### config.mk
export PLATFORM = asap7
export DESIGN_NAME = fifo_wr_arbiter
export DESIGN_NICKNAME = d
export VERILOG_FILES = /design/src/rtl/fifo_arb_pkg.sv /design/src/rtl/fifo_wr_arbiter_rr_pick.sv /design/src/rtl/fifo_wr_arbiter.sv
export SDC_FILE = /design/constraint.sdc
export NUM_CORES = 1
export LEC_CHECK = 0
export ABC_CLOCK_PERIOD_IN_PS = 280
export BUFFER_PORTS_ARGS = -buffer_cell BUFx2_ASAP7_75t_R
export CELL_PAD_IN_SITES_DETAIL_PLACEMENT = 0
export CELL_PAD_IN_SITES_GLOBAL_PLACEMENT = 1
export CORE_ASPECT_RATIO = 0.8
export CORE_MARGIN = 1
export CORE_UTILIZATION = 41
export CORNER = BC
export CTS_CLUSTER_SIZE = 8
export DETAILED_ROUTE_END_ITERATION = 8
export PLACE_DENSITY = 0.78
export SETUP_SLACK_MARGIN = 50.0
export SLEW_MARGIN = 20
export SYNTH_ARGS = -nofsm -noshare
export SYNTH_HDL_FRONTEND = slang
export SYNTH_SLANG_ARGS = --single-unit
### constraint.sdc
# times in ps, capacitances in fF
create_clock -name CLK -period 280 [get_ports CLK]
set_input_delay 14 -clock CLK [delete_from_list [all_inputs] [get_ports CLK]]
set_output_delay 14 -clock CLK [all_outputs]
set_load 0.5 [all_outputs]
### src/rtl/fifo_arb_pkg.sv
// fifo_arb_pkg: arbiter FSM encoding and width helpers shared by fifo_wr_arbiter and rr_pick
package fifo_arb_pkg;
  typedef enum logic {ARB = 1'b0, OWN = 1'b1} arb_state_t;
  function automatic int idx_w(input int n);
    return (n > 1) ? $clog2(n) : 1;
  endfunction
  function automatic int cnt_w(input int n);
    return $clog2(n + 1);
  endfunction
endpackage

### src/rtl/fifo_wr_arbiter_rr_pick.sv
// rr_pick: combinational round-robin pick; req/ptr in, one-hot grant and its index out (first set req at or after ptr)
module rr_pick import fifo_arb_pkg::*; #(
  parameter int N = 4
) (
  input  logic [N-1:0]          req,
  input  logic [idx_w(N)-1:0]   ptr,
  output logic [N-1:0]          grant,
  output logic [idx_w(N)-1:0]   idx
);
  localparam int IW = idx_w(N);
  function automatic logic [IW-1:0] wrap(input int v);
    return IW'((v >= N) ? v - N : v);
  endfunction
  always_comb begin
    grant = '0;
    idx = '0;
    for (int k = N - 1; k >= 0; k--)
      if (req[wrap(int'(ptr) + k)]) begin
        grant = N'(1) << wrap(int'(ptr) + k);
        idx = wrap(int'(ptr) + k);
      end
  end
endmodule

### src/rtl/fifo_wr_arbiter.sv
// fifo_wr_arbiter: round-robin burst arbiter onto one FIFO write port; Req/Data in, Grant out, registered Wr_Req/Data_in/Grant_Idx, credit from Rd_Req/Empty, sticky Ovf_Err on Wr_Req&Full
module fifo_wr_arbiter import fifo_arb_pkg::*; #(
  parameter int FIFO_WIDTH = 8,
  parameter int FIFO_DEPTH = 8,
  parameter int NUM_REQ    = 4,
  parameter int BURST_MAX  = 4
) (
  input  logic                          CLK,
  input  logic                          rst_n,
  input  logic [NUM_REQ-1:0]            Req,
  input  logic [NUM_REQ*FIFO_WIDTH-1:0] Data,
  output logic [NUM_REQ-1:0]            Grant,
  output logic [idx_w(NUM_REQ)-1:0]     Grant_Idx,
  output logic                          Wr_Req,
  output logic [FIFO_WIDTH-1:0]         Data_in,
  input  logic                          Rd_Req,
  input  logic                          Empty,
  input  logic                          Full,
  output logic                          Ovf_Err
);
  localparam int IW = idx_w(NUM_REQ);
  localparam int BW = cnt_w(BURST_MAX);
  localparam int CW = cnt_w(FIFO_DEPTH);
  arb_state_t state, state_n;
  logic [IW-1:0] ptr, ptr_n, owner, owner_n, pick_idx, win;
  logic [BW-1:0] beats, beats_n;
  logic [CW-1:0] cnt, cnt_n;
  logic [NUM_REQ-1:0] pick_grant;
  logic [FIFO_WIDTH-1:0] win_data;
  logic credit_ok, accept, pop, last_beat;
  rr_pick #(.N(NUM_REQ)) u_pick (
    .req  (Req),
    .ptr  (ptr),
    .grant(pick_grant),
    .idx  (pick_idx)
  );
  function automatic logic [IW-1:0] next_idx(input logic [IW-1:0] i);
    return (i == IW'(NUM_REQ - 1)) ? '0 : i + 1'b1;
  endfunction
  always_comb begin
    credit_ok = cnt < CW'(FIFO_DEPTH);
    win = (state == OWN) ? owner : pick_idx;
    Grant = (!rst_n || !credit_ok) ? '0 : (state == OWN) ? ((NUM_REQ'(1) << owner) & Req) : pick_grant;
    accept = |(Grant & Req);
    pop = Rd_Req & ~Empty;
    last_beat = (beats + 1'b1) == BW'(BURST_MAX);
    win_data = '0;
    for (int i = 0; i < NUM_REQ; i++)
      if (IW'(i) == win) win_data = Data[i*FIFO_WIDTH +: FIFO_WIDTH];
  end
  always_comb begin
    state_n = state;
    ptr_n = ptr;
    owner_n = owner;
    beats_n = beats;
    if (state == ARB) begin
      if (accept && BURST_MAX == 1) ptr_n = next_idx(pick_idx);
      else if (accept) begin
        state_n = OWN;
        owner_n = pick_idx;
        beats_n = BW'(1);
      end
    end else if (accept ? last_beat : !Req[owner]) begin
      state_n = ARB;
      ptr_n = next_idx(owner);
      beats_n = '0;
    end else if (accept) beats_n = beats + 1'b1;
    cnt_n = (accept && !pop) ? cnt + 1'b1 : (!accept && pop && cnt != '0) ? cnt - 1'b1 : cnt;
  end
  always_ff @(posedge CLK or negedge rst_n)
    if (!rst_n) begin
      state <= ARB;
      ptr <= '0;
      owner <= '0;
      beats <= '0;
      cnt <= '0;
      Wr_Req <= 1'b0;
      Data_in <= '0;
      Grant_Idx <= '0;
      Ovf_Err <= 1'b0;
    end else begin
      state <= state_n;
      ptr <= ptr_n;
      owner <= owner_n;
      beats <= beats_n;
      cnt <= cnt_n;
      Wr_Req <= accept;
      if (accept) begin
        Data_in <= win_data;
        Grant_Idx <= win;
      end
      Ovf_Err <= Ovf_Err | (Wr_Req & Full);
    end
endmodule

== Word level (Yosys, flattened, before mapping) ==
Index checks and enable logic that the tools add are counted.

* Input port bits: 41
* Register bits: 24
* Bits in writable memories: 0
* Logic and storage cells: 105
* Memories kept: 0
* Bits in latches: 0
* Output and inout port bits: 16
* Bits in read-only memories: 0

* Multiplexer cells: 40
* $mul: 0
* Eq/ne operators: 5
* Reduce and logical (&&, ||, !) cells: 18
* Divide/modulo/power cells: 0
* Bitwise logic cells: 7
* Magnitude comparators: 10
* Shifts and indexed selects: 5
* Add/sub/neg operators: 11

{| class="wikitable"
|+ Operator list
! cell !! count
|-
| 4-bit 2-to-1 mux || 8
|-
| 8-bit 2-to-1 mux || 4
|-
| 2-bit 2-to-1 mux || 10
|-
| 1-bit by 2-bit << shifter with 4-bit output (first input constant) || 5
|-
| 2-bit by 3-bit less-than comparator with 1-bit output (second input constant) || 5
|-
| 3-bit 2-to-1 mux || 4
|-
| 1-bit binary-select mux with 2-bit select || 5
|-
| 3-bit >= comparator (second input constant) || 3
|-
| 1-bit 2-to-1 mux || 9
|-
| 4-bit AND || 2
|-
| 2-bit by 1-bit subtractor with 2-bit output (second input constant) || 4
|-
| 2-bit by 2-bit adder with 3-bit output (second input constant) || 2
|-
| 2-bit AND reduction || 3
|-
| 2-bit nonzero test || 3
|-
| 1-bit logical NOT || 5
|-
| 4-bit by 1-bit adder with 4-bit output (second input constant) || 1
|-
| 2-bit == test (first input constant) || 2
|-
| 4-bit less-than comparator (second input constant) || 1
|-
| 4-bit nonzero test || 1
|-
| 4-bit OR reduction || 1
|-
| 4-bit by 1-bit subtractor with 4-bit output (second input constant) || 1
|-
| 2-bit by 1-bit adder with 3-bit output (second input constant) || 1
|-
| 3-bit by 1-bit adder with 3-bit output (second input constant) || 1
|-
| 3-bit == test (second input constant) || 1
|-
| other kinds (10) || 14
|}

== Longest topological paths before layout ==
Gate-level depths: netlist (run 1).

* Depth in word-level cells: 18
* Gate-level depth with buffers: 11
* Depth with buffers taken out: 9

== Modules after synthesis ==
From an unflattened synthesis (run 1), not the netlist that was laid out.

* Cells, all modules: 218
* Area, all modules: 29.233 um2

{| class="wikitable"
|+ By module, submodules not included
! module !! times used !! cells each !! area an instance (um2)
|-
| fifo_wr_arbiter || 1 || 186 || 25.588
|-
| rr_pick || 1 || 32 || 3.645
|}

== Worst setup path before layout (run 1) ==
Ideal clock, no wire load.

* Path kind: flip-flop to flip-flop
* Start: register ptr[0]
* End: register cnt[2]
* Setup time: 14.9 ps
* Stages on the path, launching flop included: 12
* Clock period less this slack: 261.7 ps
* Data arrival time: 246.8 ps
* Path buffers: 2
* Setup slack: 18.3 ps
* Cell sequence: DFFASRHQNx1 -> BUFx6f -> NOR2x1 -> AO221x1 -> AOI22x1 -> AOI22x1 -> AO32x1 -> BUFx2 -> FAx1 -> INVx1 -> NAND3x1 -> AND4x2

* Longest elaborated chain between the ends: 17
* Elaborated cells between the ends (all ways): 41

{| class="wikitable"
|+ RTL lines
! item !! RTL line !! text
|-
| start, declared || fifo_wr_arbiter.sv:25 || <nowiki>logic [IW-1:0] ptr, ptr_n, owner, owner_n, pick_idx, win;</nowiki>
|-
| start signal, assigned || fifo_wr_arbiter.sv:83 || <nowiki>ptr <= ptr_n;</nowiki>
|-
| 2-bit by 2-bit adder with 3-bit output || fifo_wr_arbiter_rr_pick.sv:18, fifo_wr_arbiter_rr_pick.sv:19 ||
|-
| 3-bit >= comparator or 2-bit by 1-bit subtractor with 2-bit output (tied branches) || fifo_wr_arbiter_rr_pick.sv:12 || <nowiki>return IW'((v >= N) ? v - N : v);</nowiki>
|-
| 2-bit 2-to-1 mux || fifo_wr_arbiter_rr_pick.sv:12 ||
|-
| 1-bit binary-select mux with 2-bit select || fifo_wr_arbiter_rr_pick.sv:18 || <nowiki>if (req[wrap(int'(ptr) + k)]) begin</nowiki>
|-
| 1-bit 2-to-1 mux (not written as such) || fifo_wr_arbiter_rr_pick.sv:18 ||
|-
| 4-bit 2-to-1 mux (3 in a row) || fifo_wr_arbiter_rr_pick.sv:18 ||
|-
| 4-bit 2-to-1 mux (*) || fifo_wr_arbiter_rr_pick.sv:18 ||
|-
| 4-bit 2-to-1 mux (*) (2 in a row) || fifo_wr_arbiter.sv:43 || <nowiki>Grant = (!rst_n || !credit_ok) ? '0 : (state == OWN) ? ((NUM_REQ'(1) << owner) & Req) : pick_grant;</nowiki>
|-
| 4-bit AND (*) || fifo_wr_arbiter.sv:44 || <nowiki>accept = |(Grant & Req);</nowiki>
|-
| 4-bit OR reduction (*) || fifo_wr_arbiter.sv:44 ||
|-
| 1-bit logical NOT || fifo_wr_arbiter.sv:68 || <nowiki>cnt_n = (accept && !pop) ? cnt + 1'b1 : (!accept && pop && cnt != '0) ? cnt - 1'b1 : cnt;</nowiki>
|-
| 1-bit logical AND (2 in a row) || fifo_wr_arbiter.sv:68 ||
|-
| 2-bit nonzero test (no source line) || n/a ||
|-
| end signal, assigned || fifo_wr_arbiter.sv:86 || <nowiki>cnt <= cnt_n;</nowiki>
|-
| end, declared || fifo_wr_arbiter.sv:27 || <nowiki>logic [CW-1:0] cnt, cnt_n;</nowiki>
|}

Mark *: on every way between the ends. The rest lies on a longest branch, timed or not. The select of a mux whose other input is x is not followed.
A chain may end at the register's enable or synchronous reset.

== Final worst setup path (run 1) ==
* Start: register ptr[1]
* End: register cnt[2]

Same word-level chain as after synthesis.

==> results of run 1 <==
report_power, final:
group          switching, mW  leakage, nW  internal, mW
clock                 0.0432        0.179        0.0169
combinational          0.365         20.7         0.437
sequential            0.0529         2.79         0.215
total                  0.461         23.7         0.668
cell type report:
| class | count | area, µm² | area share [%] |
|---|---|---|---|
| clock buffers | 3 | 0.219 | 0.571 |
| clock inverters | 1 | 0.0729 | 0.190 |
| inverters | 31 | 1.47 | 3.85 |
| tie cells | 24 | 1.05 | 2.74 |
| repair buffers | 101 | 8.97 | 23.4 |
| multi-input cells | 151 | 15.8 | 41.2 |
| well taps | 52 | 1.52 | 3.96 |
| flip-flops and latches | 24 | 9.10 | 23.8 |
| repair inverters | 1 | 0.102 | 0.267 |
worst max-delay path, cell delays in order (launching register included):
cell and delay, ps:
DFFASRHQNx1 62, BUFx3 22, INVx3 6, AOI21x1 9
AO21x1 16, AOI21x1 11, AO32x1 31, FAx1 24
INVx1 15, NAND3x1 16, AND4x2 26
worst min-delay path by stage:
| stage | slack [ps] | end | from | cells after the start |
|---|---|---|---|---|
| floorplan | -3 | Data_in[0]$_DFFE_PN0P_ | rst_n | 0 |
| global placement | 29 | Ovf_Err$_DFF_PN0_ | Full | 2 |
| detailed placement | 29 | Ovf_Err$_DFF_PN0_ | Full | 2 |
| CTS | 4 | ptr[1]$_DFFE_PN0P_ | rst_n | 3 |
| global route | 5 | owner[1]$_DFFE_PN0P_ | rst_n | 3 |
| finish | 5 | owner[1]$_DFFE_PN0P_ | rst_n | 3 |
cell families after synthesis:
family / count (synthesis) / synth area share (%)
adder cells (fa/ha/maj): 1 / 0.734
AND/OR/NAND/NOR: 87 / 28.8
flip-flops: 24 / 32.7
AO/OA/AOI/OAI: 59 / 23.5
XOR/XNOR: 3 / 1.78
other: 1 / 0.157
buffers and inverters: 49 / 12.3
layer usage:
layer | track usage, % | share of wire, % | up-vias
M1 | - | - | 986
M2 | 17.4 | 36 | 1316
M3 | 15.2 | 46 | 170
M4 | 2.57 | 11 | 41
M5 | 3.19 | 6.4 | 0
M6 | 0 | 0 | 0
M7 | 0 | 0 | -
synthesized netlist by cell type (all sizes together), types with 2 or more instances:
master | instances | area share, %
AO221 | 2 | 1.0
OAI22 | 2 | 1.0
NOR2 | 5 | 1.6
AO32 | 6 | 2.5
AOI21 | 7 | 2.9
OR4 | 8 | 2.9
OA21 | 9 | 3.3
OR3 | 6 | 1.9
OAI21 | 7 | 2.9
NAND2 | 6 | 1.9
AND3 | 40 | 13
AND4 | 4 | 1.5
DFFASRHQN | 24 | 33
AO21 | 17 | 5.3
XOR2 | 2 | 1.2
BUF | 18 | 7.1
INV | 31 | 5.1
OR5 | 3 | 1.3
OA211 | 4 | 1.7
AOI22 | 3 | 1.6
AND2 | 13 | 4.3
sequential cells by signal, summed over array words and instances, names as in the netlist:
register / cells
Data_in: 8
Grant_Idx: 2
Ovf_Err: 1
Wr_Req: 1
beats: 3
cnt: 4
owner: 2
ptr: 2
state: 1
placed cells by master (no fill, tap or decap), types with 6 or more instances in the layout:
cell type    count
AND2x2           8
OAI21x1          7
BUFx2           62
INVx1           27
DFFASRHQNx1     24
BUFx6f           8
AO32x1           6
AND3x1          39
OA21x2          10
AO21x1          16
TIEHIx1         24
OR3x1            6
OR4x1            8
AOI21x1          7
BUFx3           31
timing repair:
action,CTS,global route
hold buffers,4,0
setup buffers,20,10
cloned,3,1
pin swaps,7,20
gates resized for setup,18,14
setup endpoints to repair,21,23
hold endpoints to repair,26,0
through the flow:
step | utilization (%) | instance area (µm²)
after floorplan | - | 28.8
after global placement | 51.5 | 33.2
after detailed placement | 51.5 | 33.2
after CTS | 57.0 | 36.8
after global routing | 59.4 | 38.3
final | 59.4 | 38.3
==> flow_metrics.tcl, run 1 <==
set metrics [dict create \
    timing.rr.start "ptr[1]$_DFFE_PN0P_" \
    fp.coreArea_um2 64.4 \
    period_share_pct 89.7 \
    syn_to_final_growth_pct 37.7 \
    cts_buffers 3 \
    ys.flop_type "DFFASRHQNx1" \
    wl_m2_um 249 \
    rsz0062_at_grt "true" \
    cts_sinks 24 \
    synth-seq-cells 24 \
    r2r_slack_ps 29 \
    dp_hpwl_um 467 \
    crit_end "cnt[2]$_DFFE_PN0P_" \
    insertedDiodeCount 0 \
    whs_ps 5.01 \
    root_buffer "BUFx2" \
    setup_viol 0 \
    yosysSeqAreaShare_pct 32.7 \
    cts_tree "done" \
    power.leakage_nw 23.7 \
    fin_cells 388 \
    drc 0 \
    row_count 26 \
    start_util_pct 43.1 \
    die_area_um2 105 \
    finalClockSkew_ps 3.54 \
    grt_pass1_wl_mm 1.07 \
    r2r-end "cnt[2]$_DFFE_PN0P_" \
    status "finished clean" \
    reg2reg_depth 10 \
    die_w_um 11.2 \
    worst_slack_ps 29.0 \
    setup_tns_ps 0 \
    grtUsageTotal_pct 7.87 \
    grt_pass1_vias 2337 \
    fp.dieH_um 9.37 \
    async_flop_share_pct 100 \
    m4_length_um 74 \
    syn_inst 224 \
    startpoint_type "flop" \
    crit_arrival_ps 276 \
    clk_pin_slew_ps 33 \
    synth.cell_area_um2 27.8 \
    critPathRequiredTime_ps 305 \
    relSlewSlack_pct 74.2 \
    wire_per_inst_um 1.77 \
    grt_overflow 0 \
    hold_class "in -> async" \
    avgViaCountPerCell 6.48 \
    crit_start "ptr[1]$_DFFE_PN0P_" \
    finalCriticalPeriod_ps 251 \
    dp_cells 346 \
    endpoint_kind "flop" \
    gp_congestion 0.534 \
    numPortBuffers 56 \
    grt_max_degree 25 \
    hold_viol 0 \
    postRouteWirelength_um 687 \
    drive_gt1_share_pct 43.2 \
    drt_iter0_drc 70 \
    clock_latency_ps 38 \
    cp_max_fo 6 \
    power_density_nw_per_um2 29500 \
    peakVddDrop_uv 6750 \
    first_pass_iters 3 \
    total_power_mw 1.13 \
    fillers 372 \
    vias 2513 \
    syn_avg_cell_area_um2 0.124 \
    fmax_mhz 3980 \
    worst-setup-path-type "reg -> reg" \
    io_pins 57 \
    yosysWarnings 1 \
    fin_nets 379 \
    wl_m3_um 319 \
    pre_cts_ws_ps 21.7 \
    clk_path_buf_depth 2 \
    ys_types 36 \
    drv_slew 0 \
    worst_pin_slew_ps 82.4 \
    h-tree-depth 1 \
    drv_cap 0 \
    postRouteAntennaNets 0 \
]
(Power assumes the default switching activity.)
==> inputs of run 2 (changes only) <==
CORE_MARGIN = 2   (was 1)
==> run 2 against run 1 <==
Clock power fell by 2%. Sequential cell count did not move. Design area fell by 2.2%. Sequential power fell by 2%. Wire length rose by 9.8%. Clock-buffer cell count did not move. Hold slack improved by 0.25 ps. Combinational power fell by 3.1%. Clock skew rose by 0.16 ps.
==> flow_metrics.tcl, run 2 (synthesized netlist as in run 1, its figures left out) <==
set metrics [dict create \
    clock_latency_ps 37 \
    top_layer "M5" \
    largest_register_ffs 8 \
    fp.dieH_um 11.4 \
    hold_class "in -> async" \
    grt_max_degree 22 \
    grt_overflow 0 \
    fp.coreArea_um2 64.1 \
    root_buffer "BUFx2" \
    startpoint_type "flop" \
    setup_viol 0 \
    wl_m2_um 281 \
    syn_to_final_growth_pct 34.7 \
    slowest_stage "DFFASRHQNx1" \
    drv_slew 0 \
    largest_register "Data_in" \
    r2r_slack_ps 32 \
    row_count 26 \
    numPortBuffers 56 \
    h-tree-depth 1 \
    p_clk_share_pct 5.3 \
    start_util_pct 43.4 \
    grt_pass1_vias 2216 \
    drive_gt1_share_pct 42.2 \
    first_pass_iters 4 \
    endpoint_kind "flop" \
    cts_buffers 3 \
    fin_nets 377 \
    postRouteAntennaNets 0 \
    worst_slack_ps 31.8 \
    timing.rr.start "ptr[0]$_DFFE_PN0P_" \
    clk_pin_slew_ps 32 \
    cpPeakStageDelay_ps 55 \
    r2r-end "cnt[2]$_DFFE_PN0P_" \
    largest_registers "Data_in (8), cnt (4), beats (3)" \
    gp_congestion 0.566 \
    die_area_um2 150 \
    wl_m3_um 334 \
    clk_path_buf_depth 2 \
    worst_pin_slew_ps 85.8 \
    grtUsageTotal_pct 5.83 \
    critPathRequiredTime_ps 308 \
    status "finished clean" \
    switching_share_pct 41.6 \
    path_cells "BUFx3, AO21x1, AOI21x1, AO21x1, AOI21x1, AO32x1, FAx1, INVx1, NAND3x1, AND4x2" \
    drv_cap 0 \
    whs_ps 5.26 \
    crit_buf_inv 2 \
    fmax_mhz 4030 \
    relSlewSlack_pct 73.2 \
    stdcell_area_um2 37.4 \
    seq_power_share_pct 23.8 \
    io_pins 57 \
    hold_viol 0 \
    finalCriticalPeriod_ps 248 \
    cp_max_fo 4 \
    setup_tns_ps 0 \
    wire_per_inst_um 1.95 \
    drt_iter0_drc 99 \
    mostFrequentLayoutCells "BUFx2 (64), AND3x1 (39), INVx1 (28), BUFx3 (27)" \
    dp_cells 347 \
    dpl_cell_area_um2 33.3 \
    m4_length_um 89 \
    finalClockSkew_ps 3.70 \
    cts_tree "done" \
    fin_cells 386 \
    dp_hpwl_um 539 \
    worst-setup-path-type "reg -> reg" \
    grt_pass1_wl_mm 1.15 \
    die_w_um 13.2 \
    reg2reg_depth 10 \
    vias 2567 \
    cts_sinks 24 \
    power.switching_uw 457 \
    postRouteWirelength_um 754 \
    rsz0062_at_grt "true" \
    drc 0 \
    peakVddDrop_uv 6170 \
    final_common_cell "BUFx2" \
    crit_arrival_ps 276 \
    insertedDiodeCount 0 \
    avgViaCountPerCell 6.65 \
    power.leakage_nw 22.0 \
    power_density_nw_per_um2 29300 \
    period_share_pct 88.6 \
    crit_family "compound AO/OA/AOI/OAI gates" \
    pre_cts_ws_ps 23.2 \
    comb_power_share_pct 70.8 \
    power.internal_uw 640 \
]
## run 2: changes by cell type in the layout (fill, tap and decap cells not counted)
| cell | delta |
|---|---|
| AND2x2 | +4 |
| NAND2x2 | -1 |
| INVx5 | -1 |
| INVx6 | +1 |
| BUFx4f | +2 |
| BUFx12f | -2 |
| INVx4 | +1 |
| BUFx3 | -4 |
| AND2x4 | -4 |
| BUFx6f | -1 |
| NAND2x1 | +1 |
| INVx1 | +1 |
| INVx2 | -1 |
| BUFx2 | +2 |
## run 2: worst max-delay path by stage
stage | start | end | slack (ps) | depth (start not counted)
CTS | ptr[0]$_DFFE_PN0P_ | cnt[2]$_DFFE_PN0P_ | 34 | 10
detailed placement | ptr[0]$_DFFE_PN0P_ | cnt[2]$_DFFE_PN0P_ | 23 | 9
finish | ptr[0]$_DFFE_PN0P_ | cnt[2]$_DFFE_PN0P_ | 32 | 10
global placement | ptr[0]$_DFFE_PN0P_ | cnt[2]$_DFFE_PN0P_ | 26 | 9
global route | ptr[0]$_DFFE_PN0P_ | cnt[2]$_DFFE_PN0P_ | 23 | 10
floorplan | ptr[0]$_DFFE_PN0P_ | cnt[2]$_DFFE_PN0P_ | 22 | 11
## run 2: area by class of cell
type | instances | area [µm²]
fill | 380 | 26.6
multi-input combinational | 151 | 15.5
sequential | 24 | 9.10
timing repair buffer | 98 | 8.33
tap | 52 | 1.52
inverter | 31 | 1.46
tie | 24 | 1.05
clock buffer | 3 | 0.219
timing repair inverter | 2 | 0.204
clock inverter | 1 | 0.0729
## run 2: worst min-delay path: cells and delay by family
family | cells | cell delay [ps]
buffers and inverters | 4 | 54
## run 2: timing repair
action	4_1_cts	5_1_grt
hold buffers	6	0
pin swaps	7	26
endpoints found under the setup margin	22	22
gates cloned	2	4
gates resized for setup	7	14
setup buffers	11	12
endpoints found under the hold margin	16	0
## run 2: layer usage
metal	GRT usage, %	up-vias
M1	-	981
M2	13.1	1374
M3	10.9	170
M4	2.62	42
M5	1.68	0
M6	0	0
M7	0	-
## run 2: metrics by stage
step                utilization, %  power, mW
finish                        58.4       1.10
global route                  58.4       1.14
CTS                           55.2       1.01
detailed placement            52.0      0.892
global placement              52.0      0.891
floorplan                        -      0.826
## run 2: power by group through the flow
stage,Clock [mW],Combinational (mW),Sequential (mW)
floorplan,0,0.570,0.257
global placement,0,0.615,0.277
detailed placement,0,0.614,0.277
CTS,0.0604,0.692,0.262
global route,0.0623,0.809,0.265
finish,0.0586,0.777,0.261
==> inputs of run 3 (changes only) <==
ABC_CLOCK_PERIOD_IN_PS = 315   (was 280)
CORE_UTILIZATION = 45   (was 41)
PLACE_DENSITY = 0.85   (was 0.78)
clock period = 315 ps   (was 280 ps; I/O delays follow)
==> run 3 against run 2 <==
Clock-buffer cell count did not move. Sequential cell count did not move. Clock power fell by 12%. Die area fell by 6.0%. Critical path depth fell by 1. Utilization barely moved. Sequential power fell by 5%. Design area fell by 8.4%. Via count fell by 6.3%. Global-route usage fell by 0.12 points. Largest cell class unchanged. Largest power group unchanged. Highest routed layer unchanged.
==> flow_metrics.tcl, run 3 (synthesized netlist as in run 1, its figures left out) <==
set metrics [dict create \
    drt_iter0_drc 73 \
    insertedDiodeCount 0 \
    final_common_cell "BUFx2" \
    root_buffer "BUFx2" \
    holdPathEnd "cnt[3]$_DFFE_PN0P_" \
    clk_pin_slew_ps 32 \
    relSlewSlack_pct 73.5 \
    worstHoldPathCells 3 \
    mostFrequentLayoutCells "BUFx2 (64), AND3x1 (40), INVx1 (28), DFFASRHQNx1 (24), TIEHIx1 (24)" \
    power_density_nw_per_um2 25200 \
    gp_congestion 0.546 \
    stdcell_area_um2 34.3 \
    grt_use_m4_pct 2.29 \
    finalCriticalPeriod_ps 262 \
    m2_usage_pct 12.0 \
    fmax_mhz 3820 \
    power.switching_uw 371 \
    finalClockSkew_ps 3.54 \
    dpl_cell_area_um2 32.9 \
    hold_class "in -> reg" \
    rsz0062_at_grt "true" \
    total_power_uw 863 \
    largest_register_ffs 8 \
    h-tree-depth 1 \
    crit_start "ptr[0]$_DFFE_PN0P_" \
    wire_per_inst_um 1.90 \
    first_pass_iters 3 \
    largest_register "Data_in" \
    worst_slack_ps 53.2 \
    vias 2406 \
    reg2reg_depth 9 \
    r2r_slack_ps 53 \
    drv_cap 0 \
    finish.utilization_pct 58.4 \
    fillers 357 \
    hold_viol 0 \
    power.internal_uw 491 \
    io_pins 57 \
    largest_registers "Data_in (8), cnt (4), beats (3)" \
    grt_max_degree 21 \
    die_w_um 12.8 \
    r2r-end "cnt[2]$_DFFE_PN0P_" \
    grt_use_m3_pct 10.8 \
    cp_max_fo 5 \
    drc 0 \
    fp.coreArea_um2 58.7 \
    worst_pin_slew_ps 84.8 \
    startpoint_type "flop" \
    die_area_um2 141 \
    clock_latency_ps 37 \
    critPathRequiredTime_ps 339 \
    peakVddDrop_uv 5020 \
    switching_share_pct 43.0 \
    row_count 25 \
    postRouteWirelength_um 678 \
    clk_path_buf_depth 2 \
    p_clk_share_pct 6.0 \
    grtUsageTotal_pct 5.71 \
    syn_to_final_growth_pct 23.3 \
    dp_hpwl_um 533 \
    fp.dieH_um 11.0 \
    setup_tns_ps 0 \
    avgViaCountPerCell 6.74 \
    crit_arrival_ps 286 \
    timing.rr.start "ptr[0]$_DFFE_PN0P_" \
    comb_power_share_pct 65.3 \
    period_share_pct 83.1 \
    worst_hold_startpoint "Rd_Req" \
    seq_power_share_pct 28.7 \
    cts_buffers 3 \
    power.leakage_nw 18.3 \
    status "finished clean" \
    fin_nets 350 \
    drive_gt1_share_pct 36.5 \
    cts_sinks 24 \
    endpoint_kind "flop" \
    drv_slew 0 \
    grt_busiest_layer "M2" \
    postRouteAntennaNets 0 \
    setup_viol 0 \
    grt_overflow 0 \
    pre_cts_ws_ps 42.4 \
    start_util_pct 47.4 \
    grt_pass1_vias 2145 \
    worst-setup-path-type "reg -> reg" \
    numPortBuffers 56 \
    cts_tree "done" \
    grt_pass1_wl_mm 1.07 \
]
==> run 3: repair_timing <==
item                                   CTS  global route
resized for setup                        1             0
endpoints found under the hold margin   12             0
setup buffers                            2             5
pin swaps                                2             2
setup endpoints to repair                1             7
hold buffers                             5             0
==> run 3: metal layers <==
| metal | share of wire [%] | routed length (µm) | vias up |
|---|---|---|---|
| M1 | - | - | 925 |
| M2 | 35 | 237 | 1288 |
| M3 | 47 | 316 | 149 |
| M4 | 10 | 69 | 44 |
| M5 | 8.0 | 54 | 0 |
| M6 | 0 | 0 | 0 |
| M7 | 0 | 0 | - |
==> run 3: cell type report <==
| class | instances | area, µm² | share of cell area, % |
|---|---|---|---|
| sequential | 24 | 9.10 | 26.5 |
| clock inverter | 1 | 0.0729 | 0.213 |
| inverter | 31 | 1.43 | 4.17 |
| tie | 24 | 1.05 | 3.06 |
| clock buffer | 3 | 0.219 | 0.638 |
| tap | 50 | 1.46 | 4.25 |
| timing repair buffer | 74 | 5.70 | 16.6 |
| multi-input combinational | 150 | 15.3 | 44.5 |
==> run 3: power groups by stage <==
stage          sequential (mW)  clock, mW  combinational [mW]
2_1_floorplan            0.228          0               0.506
3_3_place_gp             0.253          0               0.527
3_5_place_dp             0.254          0               0.529
4_1_cts                  0.249     0.0528               0.539
5_1_grt                  0.252     0.0561               0.590
6_report                 0.248     0.0518               0.563
==> run 3: how the worst max path moves through the flow <==
stage	endpoint	slack, ps	cells past startpoint
after floorplan	cnt[2]$_DFFE_PN0P_	53	11
after global placement	cnt[2]$_DFFE_PN0P_	45	9
after detailed placement	cnt[2]$_DFFE_PN0P_	42	9
after CTS	cnt[2]$_DFFE_PN0P_	52	10
after global routing	cnt[2]$_DFFE_PN0P_	44	9
final	cnt[2]$_DFFE_PN0P_	53	9
==> run 3: stage by stage <==
stage                     hold slack (ps)  std cells
after CTS                            1.95        352
final                                2.33        357
after detailed placement             19.9        341
after floorplan                     -1.15        247
after global placement               19.9        341
after global routing                0.696        357
==> run 3: worst max-delay path, cell delays in order, from the launching register on <==
cell and delay (ps):
DFFASRHQNx1 59, NOR2x1 14, AO221x1 25, AOI22x1 19, AOI22x1 17, AO32x2 34
FAx1 23, INVx1 16, NAND3x1 14, AND4x2 26
